==> config.mk <==
export PLATFORM = asap7
export DESIGN_NAME = fpu_resp_buffer
export DESIGN_NICKNAME = d
export VERILOG_FILES = /design/src/rtl/fpu_resp_buffer.sv
export SDC_FILE = /design/constraint.sdc
export NUM_CORES = 1
export LEC_CHECK = 0
export BUFFER_PORTS_ARGS = -buffer_cell BUFx2_ASAP7_75t_R
export CAP_MARGIN = 25
export CELL_PAD_IN_SITES_DETAIL_PLACEMENT = 1
export CELL_PAD_IN_SITES_GLOBAL_PLACEMENT = 1
export CORE_MARGIN = 0.5
export CORE_UTILIZATION = 47
export CORNER = TC
export CTS_CLUSTER_DIAMETER = 15
export DETAILED_ROUTE_END_ITERATION = 16
export GPL_TIMING_DRIVEN = 0
export HOLD_SLACK_MARGIN = 12.0
export PLACE_DENSITY_LB_ADDON = 0.1
export SLEW_MARGIN = 5
export SYNTH_ARGS = -nofsm -noshare
export SYNTH_HDL_FRONTEND = slang
export SYNTH_SLANG_ARGS = --single-unit
export TNS_END_PERCENT = 1
==> constraint.sdc <==
# times in ps, capacitances in fF
create_clock -name clk -period 365 [get_ports clk]
set_input_delay 91.25 -clock clk [delete_from_list [all_inputs] [get_ports clk]]
set_output_delay 91.25 -clock clk [all_outputs]
set_load 2 [all_outputs]
==> src/rtl/fpu_resp_buffer.sv <==
`default_nettype none
// ============================================================================
// Module   : fpu_resp_buffer
// Brief    : Credit-gated response FIFO that makes a non-stallable FPU result
//            port safe to backpressure with a valid/ready handshake.
// Revision : 1.0 - initial release
// ============================================================================
module fpu_resp_buffer #(
    parameter int ID_WIDTH        = 9,
    parameter int DATA_WIDTH      = 32,
    parameter int FLAGS_OUT_WIDTH = 5,
    parameter int DEPTH           = 4
) (
    input  logic                       clk,
    input  logic                       rst,
    // request side
    input  logic                       req_i,
    output logic                       gnt_o,
    output logic                       fpu_req_o,
    input  logic                       fpu_gnt_i,
    // FPU result side (cannot be stalled)
    input  logic                       fpu_rvalid_i,
    input  logic [DATA_WIDTH-1:0]      fpu_rdata_i,
    input  logic [FLAGS_OUT_WIDTH-1:0] fpu_rflags_i,
    input  logic [ID_WIDTH-1:0]        fpu_rID_i,
    // buffered response side
    output logic                       rvalid_o,
    output logic [DATA_WIDTH-1:0]      rdata_o,
    output logic [FLAGS_OUT_WIDTH-1:0] rflags_o,
    output logic [ID_WIDTH-1:0]        rID_o,
    input  logic                       rready_i,
    // status
    output logic [$clog2(DEPTH+1)-1:0] outstanding_o,
    output logic                       overflow_o
);

    localparam int c_CNT_W = $clog2(DEPTH + 1);
    localparam int c_PTR_W = $clog2(DEPTH);
    localparam logic [c_CNT_W-1:0] c_DEPTH_CNT = c_CNT_W'(DEPTH);
    localparam logic [c_CNT_W-1:0] c_CNT_ONE   = c_CNT_W'(1);
    localparam logic [c_PTR_W-1:0] c_PTR_ONE   = c_PTR_W'(1);

    typedef struct packed {
        logic [ID_WIDTH-1:0]        id;
        logic [DATA_WIDTH-1:0]      data;
        logic [FLAGS_OUT_WIDTH-1:0] flags;
    } entry_t;

    entry_t               r_mem [DEPTH];
    logic [c_PTR_W-1:0]   r_wr_ptr;
    logic [c_PTR_W-1:0]   r_rd_ptr;
    logic [c_CNT_W-1:0]   r_count;
    logic [c_CNT_W-1:0]   r_outstanding;
    logic                 r_overflow;

    logic                 w_credit_ok;
    logic                 w_issue;
    logic                 w_pop;
    logic                 w_full;
    logic                 w_push_ok;
    logic                 w_drop;
    logic                 w_not_empty;
    entry_t               w_head;

    assign w_credit_ok = (r_outstanding < c_DEPTH_CNT);
    assign fpu_req_o   = req_i & w_credit_ok;
    assign gnt_o       = fpu_gnt_i & w_credit_ok;
    assign w_issue     = fpu_req_o & fpu_gnt_i;

    assign w_not_empty = (r_count != '0);
    assign w_pop       = w_not_empty & rready_i;
    assign w_full      = (r_count == c_DEPTH_CNT);
    // A pop in the same cycle frees the head slot, so a full FIFO still accepts.
    assign w_push_ok   = fpu_rvalid_i & (~w_full | w_pop);
    assign w_drop      = fpu_rvalid_i & w_full & ~w_pop;

    // Credits are returned on consumer pop, not on FPU completion.
    always_ff @(posedge clk) begin
        if (rst) begin
            r_outstanding <= '0;
        end else begin
            case ({w_issue, w_pop})
                2'b10:   r_outstanding <= r_outstanding + c_CNT_ONE;
                2'b01:   r_outstanding <= r_outstanding - c_CNT_ONE;
                default: r_outstanding <= r_outstanding;
            endcase
        end
    end

    always_ff @(posedge clk) begin
        if (rst) begin
            r_wr_ptr   <= '0;
            r_rd_ptr   <= '0;
            r_count    <= '0;
            r_overflow <= 1'b0;
        end else begin
            if (w_push_ok) begin
                r_wr_ptr <= r_wr_ptr + c_PTR_ONE;
            end
            if (w_pop) begin
                r_rd_ptr <= r_rd_ptr + c_PTR_ONE;
            end
            case ({w_push_ok, w_pop})
                2'b10:   r_count <= r_count + c_CNT_ONE;
                2'b01:   r_count <= r_count - c_CNT_ONE;
                default: r_count <= r_count;
            endcase
            if (w_drop) begin
                r_overflow <= 1'b1;
            end
        end
    end

    // Storage is not reset; the head is masked to zero while empty instead.
    always_ff @(posedge clk) begin
        if (w_push_ok) begin
            r_mem[r_wr_ptr] <= '{id: fpu_rID_i, data: fpu_rdata_i, flags: fpu_rflags_i};
        end
    end

    assign w_head        = w_not_empty ? r_mem[r_rd_ptr] : '0;
    assign rvalid_o      = w_not_empty;
    assign rdata_o       = w_head.data;
    assign rflags_o      = w_head.flags;
    assign rID_o         = w_head.id;
    assign outstanding_o = r_outstanding;
    assign overflow_o    = r_overflow;

endmodule
`default_nettype wire
==> asap7_excerpts/config.mk <==
# Some lines of asap7/config.mk
# A value set with ?= is a default, which the design's own settings replace.
export DONT_USE_CELLS          = *x1p*_ASAP7* *xp*_ASAP7*
export DONT_USE_CELLS          += SDF* ICG*
export MIN_ROUTING_LAYER       ?= M2
export MIN_CLK_ROUTING_LAYER   ?= M4
export MAX_ROUTING_LAYER       ?= M7
==> asap7_excerpts/tech.lef <==
# Some lines of asap7/lef/asap7_tech_1x_201209.lef
LAYER M2
  TYPE ROUTING ;
  DIRECTION HORIZONTAL ;
  WIDTH 0.018 ;
  PITCH 0.045 0.036 ;
END M2
LAYER M3
  TYPE ROUTING ;
  DIRECTION VERTICAL ;
  PITCH 0.036 ;
  WIDTH 0.018 ;
END M3
LAYER M4
  TYPE ROUTING ;
  DIRECTION HORIZONTAL ;
  PITCH 0.048 ;
  WIDTH 0.024 ;
END M4
LAYER M5
  TYPE ROUTING ;
  DIRECTION VERTICAL ;
  PITCH 0.048 ;
  WIDTH 0.024 ;
END M5
LAYER M6
  TYPE ROUTING ;
  DIRECTION HORIZONTAL ;
  PITCH 0.064 ;
  WIDTH 0.032 ;
END M6
LAYER M7
  TYPE ROUTING ;
  DIRECTION VERTICAL ;
  PITCH 0.064 ;
  WIDTH 0.032 ;
  TYPE ROUTING ;
  DIRECTION VERTICAL ;
END M7
# Some lines of asap7/lef/asap7sc7p5t_28_R_1x_220121a.lef
SITE asap7sc7p5t
  CLASS CORE ;
  SIZE 0.054 BY 0.270 ;
END asap7sc7p5t
==> asap7_excerpts/setRC.tcl <==
# Some lines of asap7/setRC.tcl
# kohm/um and fF/um, for estimates until the routed wires are extracted.
set_layer_rc -layer M2 -resistance 4.62311E-02 -capacitance 1.84542E-01
set_layer_rc -layer M3 -resistance 3.63251E-02 -capacitance 1.53955E-01
set_layer_rc -layer M4 -resistance 2.03083E-02 -capacitance 1.89434E-01
set_layer_rc -layer M5 -resistance 1.93005E-02 -capacitance 1.71593E-01
set_layer_rc -layer M6 -resistance 1.18619E-02 -capacitance 1.76146E-01
set_layer_rc -layer M7 -resistance 1.25311E-02 -capacitance 1.47030E-01
set_wire_rc -signal -resistance 3.23151E-02 -capacitance 1.73323E-01
set_wire_rc -clock -resistance 5.13971E-02 -capacitance 1.44549E-01
==> asap7_excerpts/cells.lib <==
/* An excerpt, not the whole library; the values are those that the flow read. Cells: for some kinds
   of gate, the type with the most instances after synthesis of the first run. It also covers part
   of the worst setup path after layout of the first run. Some of that path's arcs have their delay
   table, in full. Further tables are examples, with their first few index points only. All files
   have the units and conditions of the first. Everything else is left out. */
/* asap7/lib/NLDM/asap7sc7p5t_INVBUF_RVT_TT_nldm_220122.lib.gz */
library (asap7sc7p5t_INVBUF_RVT_TT_nldm_211120) {
  delay_model : table_lookup;
  capacitive_load_unit (1,ff);
  leakage_power_unit : "1pW";
  time_unit : "1ps";
  voltage_unit : "1V";
  nom_temperature : 25;
  nom_voltage : 0.7;
  operating_conditions (PVT_0P7V_25C) {
    process : 1;
    temperature : 25;
    voltage : 0.7;
  }
  lu_table_template (delay_template_7x7_x1) {
    variable_1 : input_net_transition;
    variable_2 : total_output_net_capacitance;
  }
  cell (BUFx3_ASAP7_75t_R) {
    area : 0.08748;
    pin (Y) {
      direction : output;
      function : "A";
      max_capacitance : 92.16;
      timing () {
        related_pin : "A";
        timing_sense : positive_unate;
        timing_type : combinational;
        cell_fall (delay_template_7x7_x1) {
          index_1 ("5, 10, 20, 40, 80, 160, 320");
          index_2 ("1.44, 2.88, 5.76, 11.52, 23.04, 46.08, 92.16");
          values ( \
            "16.6395, 18.8667, 22.6254, 29.2754, 41.9648, 67.0208, 116.975", \
            "18.3329, 20.5664, 24.3236, 30.9962, 43.6936, 68.7655, 118.733", \
            "22.0225, 24.2364, 27.9728, 34.4761, 47.1618, 72.2073, 122.171", \
            "28.2286, 30.5576, 34.4179, 41.1153, 53.6814, 78.6843, 128.637", \
            "36.802, 39.3076, 43.3931, 50.3196, 63.009, 88.0221, 137.98", \
            "48.5232, 51.374, 55.7983, 62.9923, 75.8811, 100.929, 150.946", \
            "64.3952, 67.6884, 72.6856, 80.5673, 93.6845, 118.575, 168.232" \
          );
        }
      }
    }
    pin (A) {
      direction : input;
      capacitance : 0.62959;
    }
  }
  cell (INVx1_ASAP7_75t_R) {
    area : 0.04374;
    leakage_power () {
      value : 51.1588;
    }
    pin (Y) {
      direction : output;
      function : "!A";
      max_capacitance : 46.08;
    }
    pin (A) {
      direction : input;
      capacitance : 0.619928;
    }
  }
}
/* asap7/lib/NLDM/asap7sc7p5t_SEQ_RVT_TT_nldm_220123.lib */
library (asap7sc7p5t_SEQ_RVT_TT_nldm_220123) {
  lu_table_template (delay_template_7x7) {
    variable_1 : input_net_transition;
    variable_2 : total_output_net_capacitance;
  }
  power_lut_template (passive_power_template_7x1) {
    variable_1 : input_transition_time;
  }
  cell (DFFHQNx1_ASAP7_75t_R) {
    area : 0.2916;
    leakage_power () {
      value : 229.737;
    }
    pin (QN) {
      direction : output;
      function : "IQN";
      max_capacitance : 46.08;
    }
    pin (CLK) {
      direction : input;
      capacitance : 0.474736;
      internal_power () {
        when : "(!D * !QN)";
        fall_power (passive_power_template_7x1) {
          index_1 ("5, 10");
          values ( \
            "0.573837, 0.570405" \
          );
        }
      }
    }
    pin (D) {
      direction : input;
      capacitance : 0.558822;
    }
    ff (IQN,IQNN) {
      clocked_on : "CLK";
      next_state : "!D";
    }
  }
  cell (DFFHQNx2_ASAP7_75t_R) {
    area : 0.30618;
    pin (QN) {
      direction : output;
      function : "IQN";
      max_capacitance : 92.16;
      timing () {
        related_pin : "CLK";
        timing_sense : non_unate;
        timing_type : rising_edge;
        cell_fall (delay_template_7x7) {
          index_1 ("5, 10, 20, 40, 80, 160, 320");
          index_2 ("1.44, 2.88, 5.76, 11.52, 23.04, 46.08, 92.16");
          values ( \
            "56.9558, 62.9899, 72.3888, 86.116, 108.148, 147.468, 223.07", \
            "58.7106, 64.7409, 74.138, 87.8668, 109.908, 149.25, 224.819", \
            "62.0202, 68.0518, 77.445, 91.1746, 113.219, 152.559, 228.128", \
            "67.6857, 73.7106, 83.1076, 96.8401, 118.874, 158.205, 233.794", \
            "75.4957, 81.5261, 90.9239, 104.661, 126.75, 166.058, 241.624", \
            "85.8979, 91.923, 101.313, 115.049, 137.086, 176.45, 252.002", \
            "99.8237, 105.834, 115.222, 128.96, 151.034, 190.395, 266.077" \
          );
        }
      }
    }
    pin (CLK) {
      direction : input;
      capacitance : 0.474859;
    }
    pin (D) {
      direction : input;
      capacitance : 0.559029;
    }
    ff (IQN,IQNN) {
      clocked_on : "CLK";
      next_state : "!D";
    }
  }
}
/* asap7/lib/NLDM/asap7sc7p5t_SIMPLE_RVT_TT_nldm_211120.lib.gz */
library (asap7sc7p5t_SIMPLE_RVT_TT_nldm_211120) {
  power_lut_template (power_template_7x7_x1) {
    variable_1 : input_transition_time;
    variable_2 : total_output_net_capacitance;
  }
  cell (AND3x1_ASAP7_75t_R) {
    area : 0.08748;
    leakage_power () {
      value : 100.76;
    }
    pin (Y) {
      direction : output;
      function : "(A * B * C)";
      max_capacitance : 46.08;
      internal_power () {
        related_pin : "C";
        rise_power (power_template_7x7_x1) {
          index_1 ("5, 10, 20");
          index_2 ("0.72, 1.44, 2.88");
          values ( \
            "0.0961498, 0.100344, 0.104852", \
            "0.092988, 0.09699, 0.101525", \
            "0.0883267, 0.0919577, 0.0942104" \
          );
        }
      }
    }
    pin (A) {
      direction : input;
      capacitance : 0.589755;
    }
    pin (B) {
      direction : input;
      capacitance : 0.553015;
    }
    pin (C) {
      direction : input;
      capacitance : 0.55229;
    }
  }
}
# Use of the excerpt's cells after synthesis of the first run

Cells by type:

| cell type                     | number | area of all instances (µm²) |
|---|---|---|
| DFFHQNx1                      | 197    | 57.445 |
| INVx1                         | 106    | 4.636 |
| AND3x1                        | 101    | 8.835 |
| BUFx3                         | 12     | 1.050 |
| types not in the excerpt (24) | 648    | 65.523 |
| total                         | 1064   | 137.489 |

# Cell delays on the worst setup path of the routed design of the first run

With extracted wires. A load is pins plus wire; the timer also models wire resistance, so a delay can differ from the table's value at that load.

Path type: flip-flop to output port
Clock arrival at the launching flip-flop: 87.8 ps

Arcs:

| cell type | pins    | edge in and out | input wire delay (ps) | input slew (ps) | load capacitance (fF) | cell delay (ps) |
|---|---|---|---|---|---|---|
| DFFHQNx2  | CLK->QN | rise->fall      | 0.0                   | 20.1            | 4.81                  | 73.9 |
| BUFx6f    | A->Y    | fall->fall      | 1.0                   | 39.8            | 4.24                  | 28.0 |
| BUFx12f   | A->Y    | fall->fall      | 0.9                   | 11.4            | 12.57                 | 20.7 |
| BUFx6f    | A->Y    | fall->fall      | 1.6                   | 14.4            | 8.06                  | 22.4 |
| OA211x2   | A2->Y   | fall->fall      | 1.5                   | 15.6            | 0.97                  | 33.2 |
| OA21x2    | A2->Y   | fall->fall      | 0.1                   | 13.7            | 1.64                  | 26.6 |
| BUFx3     | A->Y    | fall->fall      | 0.4                   | 12.2            | 2.13                  | 20.1 |

Arrival: 318.5 ps
Required time: 273.8 ps
Path slack: -44.8 ps

==> metrics, run 1 <==
vias in the first global route=9771; Setup-failing EPs final=47; Slew HR=0.772; Synth top area share=0.418; setup TNS=-1969 ps; max cap viols=0; status=finished, violations left; clock power share=0.266; I/O pin total=roughly 110; grt ovf=0; switching power=a little under 0.0006 W; R2R Setup Slk=~80 ps; GRT Total Usage=0.125; Synth Cell Area=around 140 um2; Post-DRT Antenna Nets=0; Final Hold Vio Count=0; Setup crit end kind=output port; initial DRC count=about 210; failing checks=negative setup slack; setup ws final=-44.8 ps; # diodes=0; synth cell count leaders=DFFHQNx1 (197), INVx1 (106), AND3x1 (101), AO21x2 (100), NAND2x1 (98); synthesized area per cell=approximately 0.13 um2; Comb power frac=0.268; Fmax achieved=between 2000 and 2500 MHz; crit-path max FO=10; CTS Sinks=197; unrepaired setup endpoints after global routing=true; cell internal pwr=0.00148 W; Final Critical Period=between 400 and 500 ps; clock root cell=BUFx4; die footprint=328 um2; DR WL/cell=2.47 um; synth unique cells=28; chip height=roughly 18 um; routed via count=10200; M2 Routed Length=around 1400 um; Synth async-reset ratio=0; most frequent cell after synthesis=DFFHQNx1; P_leak=between 150 and 200 nW; final instance area=between 150 and 200 um2; DRC=0; drt pass-1 iters=4; H-tree depth=4; clock-pin transition on the worst setup and hold timing paths=20 ps; CP Class=reg2out; Starting Density=0.475; Ys Warns=1; Hold Path Origin=rst; Fin Hold WS=about 26 ps; global-route wire length before repair=~5100 um; Placed Area=149 um2; Max Buffers Root-to-Sink=2; maximum vdd ir drop=around 5.2 mV; DR vias/cell=between 7 and 8; PortBufs=103; Hold Crit Class=in2reg; M4 WL=approximately 200 um; Seq cells post-synth=roughly 200; syn nets=between 1000 and 1500; Tcrit/Tclk final=1.12; placer's final routability congestion estimate=~0.54; reg2reg start=r_count[2]; Yosys top cell by area=DFFHQNx1; Clock Latency Late Sink=between 80 and 90 ps; CTS buffer count=17; Post-Syn Instances=about 1100; CP Launch Type=flip-flop; Area growth syn-to-layout=17.2%; Worst EP required=274 ps; Site Rows=63; Switching Fraction=0.287; share of layout cells above drive strength 1=0.423; top_reg_cell synth=DFFHQNx1; CTS tree=done; sequential share of power=0.466; HPWL Detailed=between 2000 and 2500 um; Power per Cell Area=between 10000 and 15000 nW/um2; drt total wl=3310 um; M3 Routed Length=about 1700 um; Nets=~1300; Slew @ Worst Pin=~73 ps; CORE AREA=289 um2; die width=18.1 um; worst endpoint data arrival time=between 300 and 400 ps; count of final max-slew check failures=0; synth top area cells=DFFHQNx1 (42%), OA211x2 (8.1%), AOI21x1 (7.8%), AO21x2 (7.4%), AND3x1 (6.4%); worst clock skew=6.65 ps; largest net degree at the start of global routing=19; sequential area share after synthesis=0.418
-- registers in the layout (all words and copies together), names as in the netlist, named ones only --
register / cells
r_mem: 184
r_wr_ptr: 2
r_rd_ptr: 2
outstanding_o: 3
overflow_o: 1
r_count: 3
-- through the flow --
step	power (W)	instances	worst slack, ps	util
floorplan	0.00142	1064	48.9	-
global placement	0.00151	1293	-9.35	0.514
detailed placement	0.00152	1293	-13.7	0.514
CTS	0.00208	1336	-45.4	0.554
global route	0.00213	1338	-56.1	0.557
finish	0.00207	1338	-44.8	0.557
-- final timing paths --
| kind | endpoint | cells past startpoint |
|---|---|---|
| max | rID_o[6] | 6 |
| min | outstanding_o[1] | 3 |
| max reg2reg | outstanding_o[2] | 9 |
| min reg2reg | outstanding_o[1] | 2 |
-- final cells by class --
| cell class | instances | area, um2 |
|---|---|---|
| plain buffers | 98 | 11.9 |
| clock buffers | 22 | 4.64 |
| clock inverters | 10 | 2.23 |
| fillers | 2034 | 128 |
| inverters | 108 | 4.81 |
| multi-input cells | 660 | 66.2 |
| flip-flops and latches | 197 | 57.5 |
| well taps | 126 | 3.67 |
| repair buffers | 117 | 10.2 |
-- routing by layer --
layer  GRT usage  part of all wire
M4        0.0225             0.060
M6             0                 0
M5        0.0240             0.017
M3         0.263              0.51
M7             0                 0
M2         0.298              0.42
-- what timing repair did --
item / in CTS / in global routing
setup endpoints to repair: 47 / 47
cloned: 4 / 3
gates resized for setup: 116 / 24
hold endpoints to repair: 1 / 0
setup buffers: 6 / 0
hold buffers: 1 / 0
pin swaps: 2 / 1
-- cell usage in the layout, fill, tap and decap left out, types with 9 or more instances in the layout --
cell / n
DFFHQNx1: 196
BUFx2: 118
INVx1: 105
AND3x1: 100
AO21x2: 100
NAND2x1: 98
OA211x2: 96
AOI21x1: 92
AO21x1: 89
OA21x2: 52
BUFx3: 39
BUFx6f: 34
BUFx10: 18
BUFx12f: 15
BUFx4f: 10
OR3x1: 9
-- worst max-delay path: stages (launching register included) --
cell	delay, ps
DFFHQNx2	74
BUFx6f	28
BUFx12f	21
BUFx6f	22
OA211x2	33
OA21x2	27
BUFx3	20
-- kinds of logic (layout without fill, tap and decap cells) --
family                     after synthesis  after routing  synth area share
adders and majority gates                1              1           0.00148
buffers and inverters                  207            355             0.101
and+or+nand+nor                        226            226             0.146
DFF                                    197            197             0.418
AOI/OAI and AO/OA                      432            432             0.332
xor gates and xnor gates                 1              1           0.00117
-- power groups by stage --
stage,sequential (W),combinational [W],clock [W]
finish,0.000967,0.000556,0.000552
global route,0.000975,0.000584,0.000573
CTS,0.000969,0.000553,0.000556
detailed placement,0.000993,0.000529,0
global placement,0.000990,0.000524,0
floorplan,0.000985,0.000439,0
Note: power is estimated with default switching activity, not from simulation.
==> run 2, diff against run 1 <==
--- a/config.mk
+++ b/config.mk
@@ -17,6 +17,7 @@
 export GPL_TIMING_DRIVEN = 0
 export HOLD_SLACK_MARGIN = 12.0
 export PLACE_DENSITY_LB_ADDON = 0.1
+export SKIP_CTS_REPAIR_TIMING = 1
 export SLEW_MARGIN = 5
 export SYNTH_ARGS = -nofsm -noshare
 export SYNTH_HDL_FRONTEND = slang
==> run 2 against run 1 <==
The run still ends with negative setup slack unresolved. Core utilization fell by 1.2 points. Sequential power hardly changed. Hold slack better by 1.5 ps. Via count is 0.32% lower. Global-route usage shrank 0.22 points. First-iteration DRC count stayed put. Worst setup slack got worse by 2.7 ps. Combinational power fell by 3%. Die area unchanged.
==> metrics, run 2 (same netlist as run 1, synthesis figures left out) <==
PortBufs=103 (unchanged); Fin Hold WS=27.3 ps (was 25.8 ps); max cap viols=0 (unchanged); Setup-failing EPs final=47 (unchanged); routed via count=10200 (about the same); largest net degree at the start of global routing=19 (unchanged); P_leak=147 nW (was 158 nW); placer's final routability congestion estimate=0.541 (unchanged); CP cell instances=BUFx6f > BUFx6f > NAND2x1 > OA211x2 > OA21x2 > BUFx2 (was BUFx6f > BUFx12f > BUFx6f > OA211x2 > OA21x2 > BUFx3); clock-pin transition on the worst setup and hold timing paths=21 ps (was 20 ps); Hold Path Stages=2 (was 3); share of layout cells above drive strength 1=0.420 (was 0.423); total power=0.00206 W (was 0.00207 W); CORE AREA=289 um2 (unchanged); Slowest Stage Delay on Critical Path=77 ps (was 74 ps); Slew @ Worst Pin=73.2 ps (was 73.1 ps); Hold Crit Class=in2reg (unchanged); Slowest cell on crit path=DFFHQNx2 (unchanged); CTS buffer count=17 (unchanged); worst endpoint data arrival time=321 ps (was 319 ps); H-tree depth=4 (unchanged); chip height=18.1 um (unchanged); DR vias/cell=7.64 (was 7.62); clock root cell=BUFx4 (unchanged); initial DRC count=213 (unchanged); final instance area=158 um2 (was 161 um2); status=finished, violations left (unchanged); Post-DRT Antenna Nets=0 (unchanged); Fmax achieved=2420 MHz (was 2440 MHz); # diodes=0 (unchanged); failing checks=negative setup slack (unchanged); Clock Latency Late Sink=88 ps (about the same); maximum vdd ir drop=5.17 mV (was 5.19 mV); GRT Total Usage=0.123 (was 0.125); worst reg-to-reg path cell count=9 (unchanged); setup ws final=-47.5 ps (was -44.8 ps); Starting Density=0.475 (unchanged); drt pass-1 iters=4 (unchanged); Hold Path Origin=fpu_rflags_i[3] (was rst); global-route wire length before repair=5020 um (was 5100 um); drt total wl=3250 um (was 3310 um); Worst EP required=274 ps (about the same); die footprint=328 um2 (unchanged); Placed Area=149 um2 (unchanged); critical path depth in cells=6 (unchanged); commonest non-fill, non-tap cell in the layout=DFFHQNx1 (unchanged); CP Class=reg2out (unchanged); Worst path top cell family by delay=buffers and inverters (unchanged); Top reg by flops=r_mem (unchanged); Setup crit end kind=output port (unchanged); Final Hold Vio Count=0 (unchanged); DR WL/cell=2.44 um (was 2.47 um); Area growth syn-to-layout=14.6% (was 17.2%); HPWL Detailed=2210 um (unchanged); vias in the first global route=9729 (was 9771); Tcrit/Tclk final=1.13 (was 1.12); grt ovf=0 (unchanged); CP dominant cell by count=BUFx6f (unchanged); worst clock skew=6.86 ps (was 6.65 ps); highest-count cells in the layout ignoring fill and taps=DFFHQNx1 (196), BUFx2 (144), INVx1 (105) (was DFFHQNx1 (196), BUFx2 (118), INVx1 (105)); Slew HR=0.771 (was 0.772); CP Launch Type=flip-flop (unchanged); pre-CTS setup slack=-13.7 ps (unchanged); DRC=0 (unchanged); CTS Sinks=197 (unchanged); Max Buffers Root-to-Sink=2 (unchanged); I/O pin total=105 (unchanged); Largest register FFs=184 (unchanged); count of final max-slew check failures=0 (unchanged); CTS tree=done (unchanged); die width=18.1 um (unchanged); Nets=1245 (was 1252); Final Critical Period=412 ps (was 410 ps); Power per Cell Area=13100 nW/um2 (was 12900 nW/um2); crit-path max FO=10 (unchanged); unrepaired setup endpoints after global routing=true (unchanged); reg2reg start=r_count[1] (was r_count[2]); WP buf/inv=3 (was 4); Site Rows=63 (unchanged)
==> run 2: path summary, 6_finish.rpt <==
| path | to | slack (ps) |
|---|---|---|
| worst max register to register | outstanding_o[2] | 80 |
| worst max-delay path | rID_o[6] | -47 |
| worst min-delay path | r_mem[0][3] | 27 |
| worst min register to register | r_mem[2][19] | 65 |
==> run 2: worst reg2reg max path: cells and delay by family (launching register included) <==
kind	cells	stage delay (ps)
AND/OR/NAND/NOR	4	113
flip-flops	1	54
buffers and inverters	3	54
AO/OA/AOI/OAI	1	27
adder cells (fa/ha/maj)	1	23
==> run 2: final cells by class <==
type	count	area, um2
fillers	2056	132
multi-input cells	660	66.2
flip-flops and latches	197	57.5
plain buffers	99	10.4
repair buffers	109	8.08
inverters	108	4.78
clock buffers	22	4.64
well taps	126	3.67
clock inverters	10	2.23
==> run 2: stage by stage <==
step / std cells / setup TNS (ps) / utilization
global route: 1331 / -2658 / 0.544
CTS: 1325 / -4450 / 0.538
global placement: 1293 / -157 / 0.514
detailed placement: 1293 / -262 / 0.514
floorplan: 1064 / 0 / -
finish: 1331 / -2056 / 0.544
==> run 2: metal layers <==
layer / vias to the layer above / wire length (um) / track usage
M5: 0 / 54 / 0.0222
M4: 79 / 196 / 0.0236
M3: 457 / 1630 / 0.256
M6: 0 / 0 / 0
M7: - / 0 / 0
M2: 5734 / 1370 / 0.295
M1: 3899 / - / -
==> run 2: report_power, final <==
| group | switching [W] | leakage [nW] | total (W) | internal [W] |
|---|---|---|---|---|
| Combinational | 0.000244 | 93.4 | 0.000539 | 0.000295 |
| Clock | 0.000266 | 8.48 | 0.000551 | 0.000285 |
| Sequential | 0.0000808 | 45.0 | 0.000967 | 0.000886 |
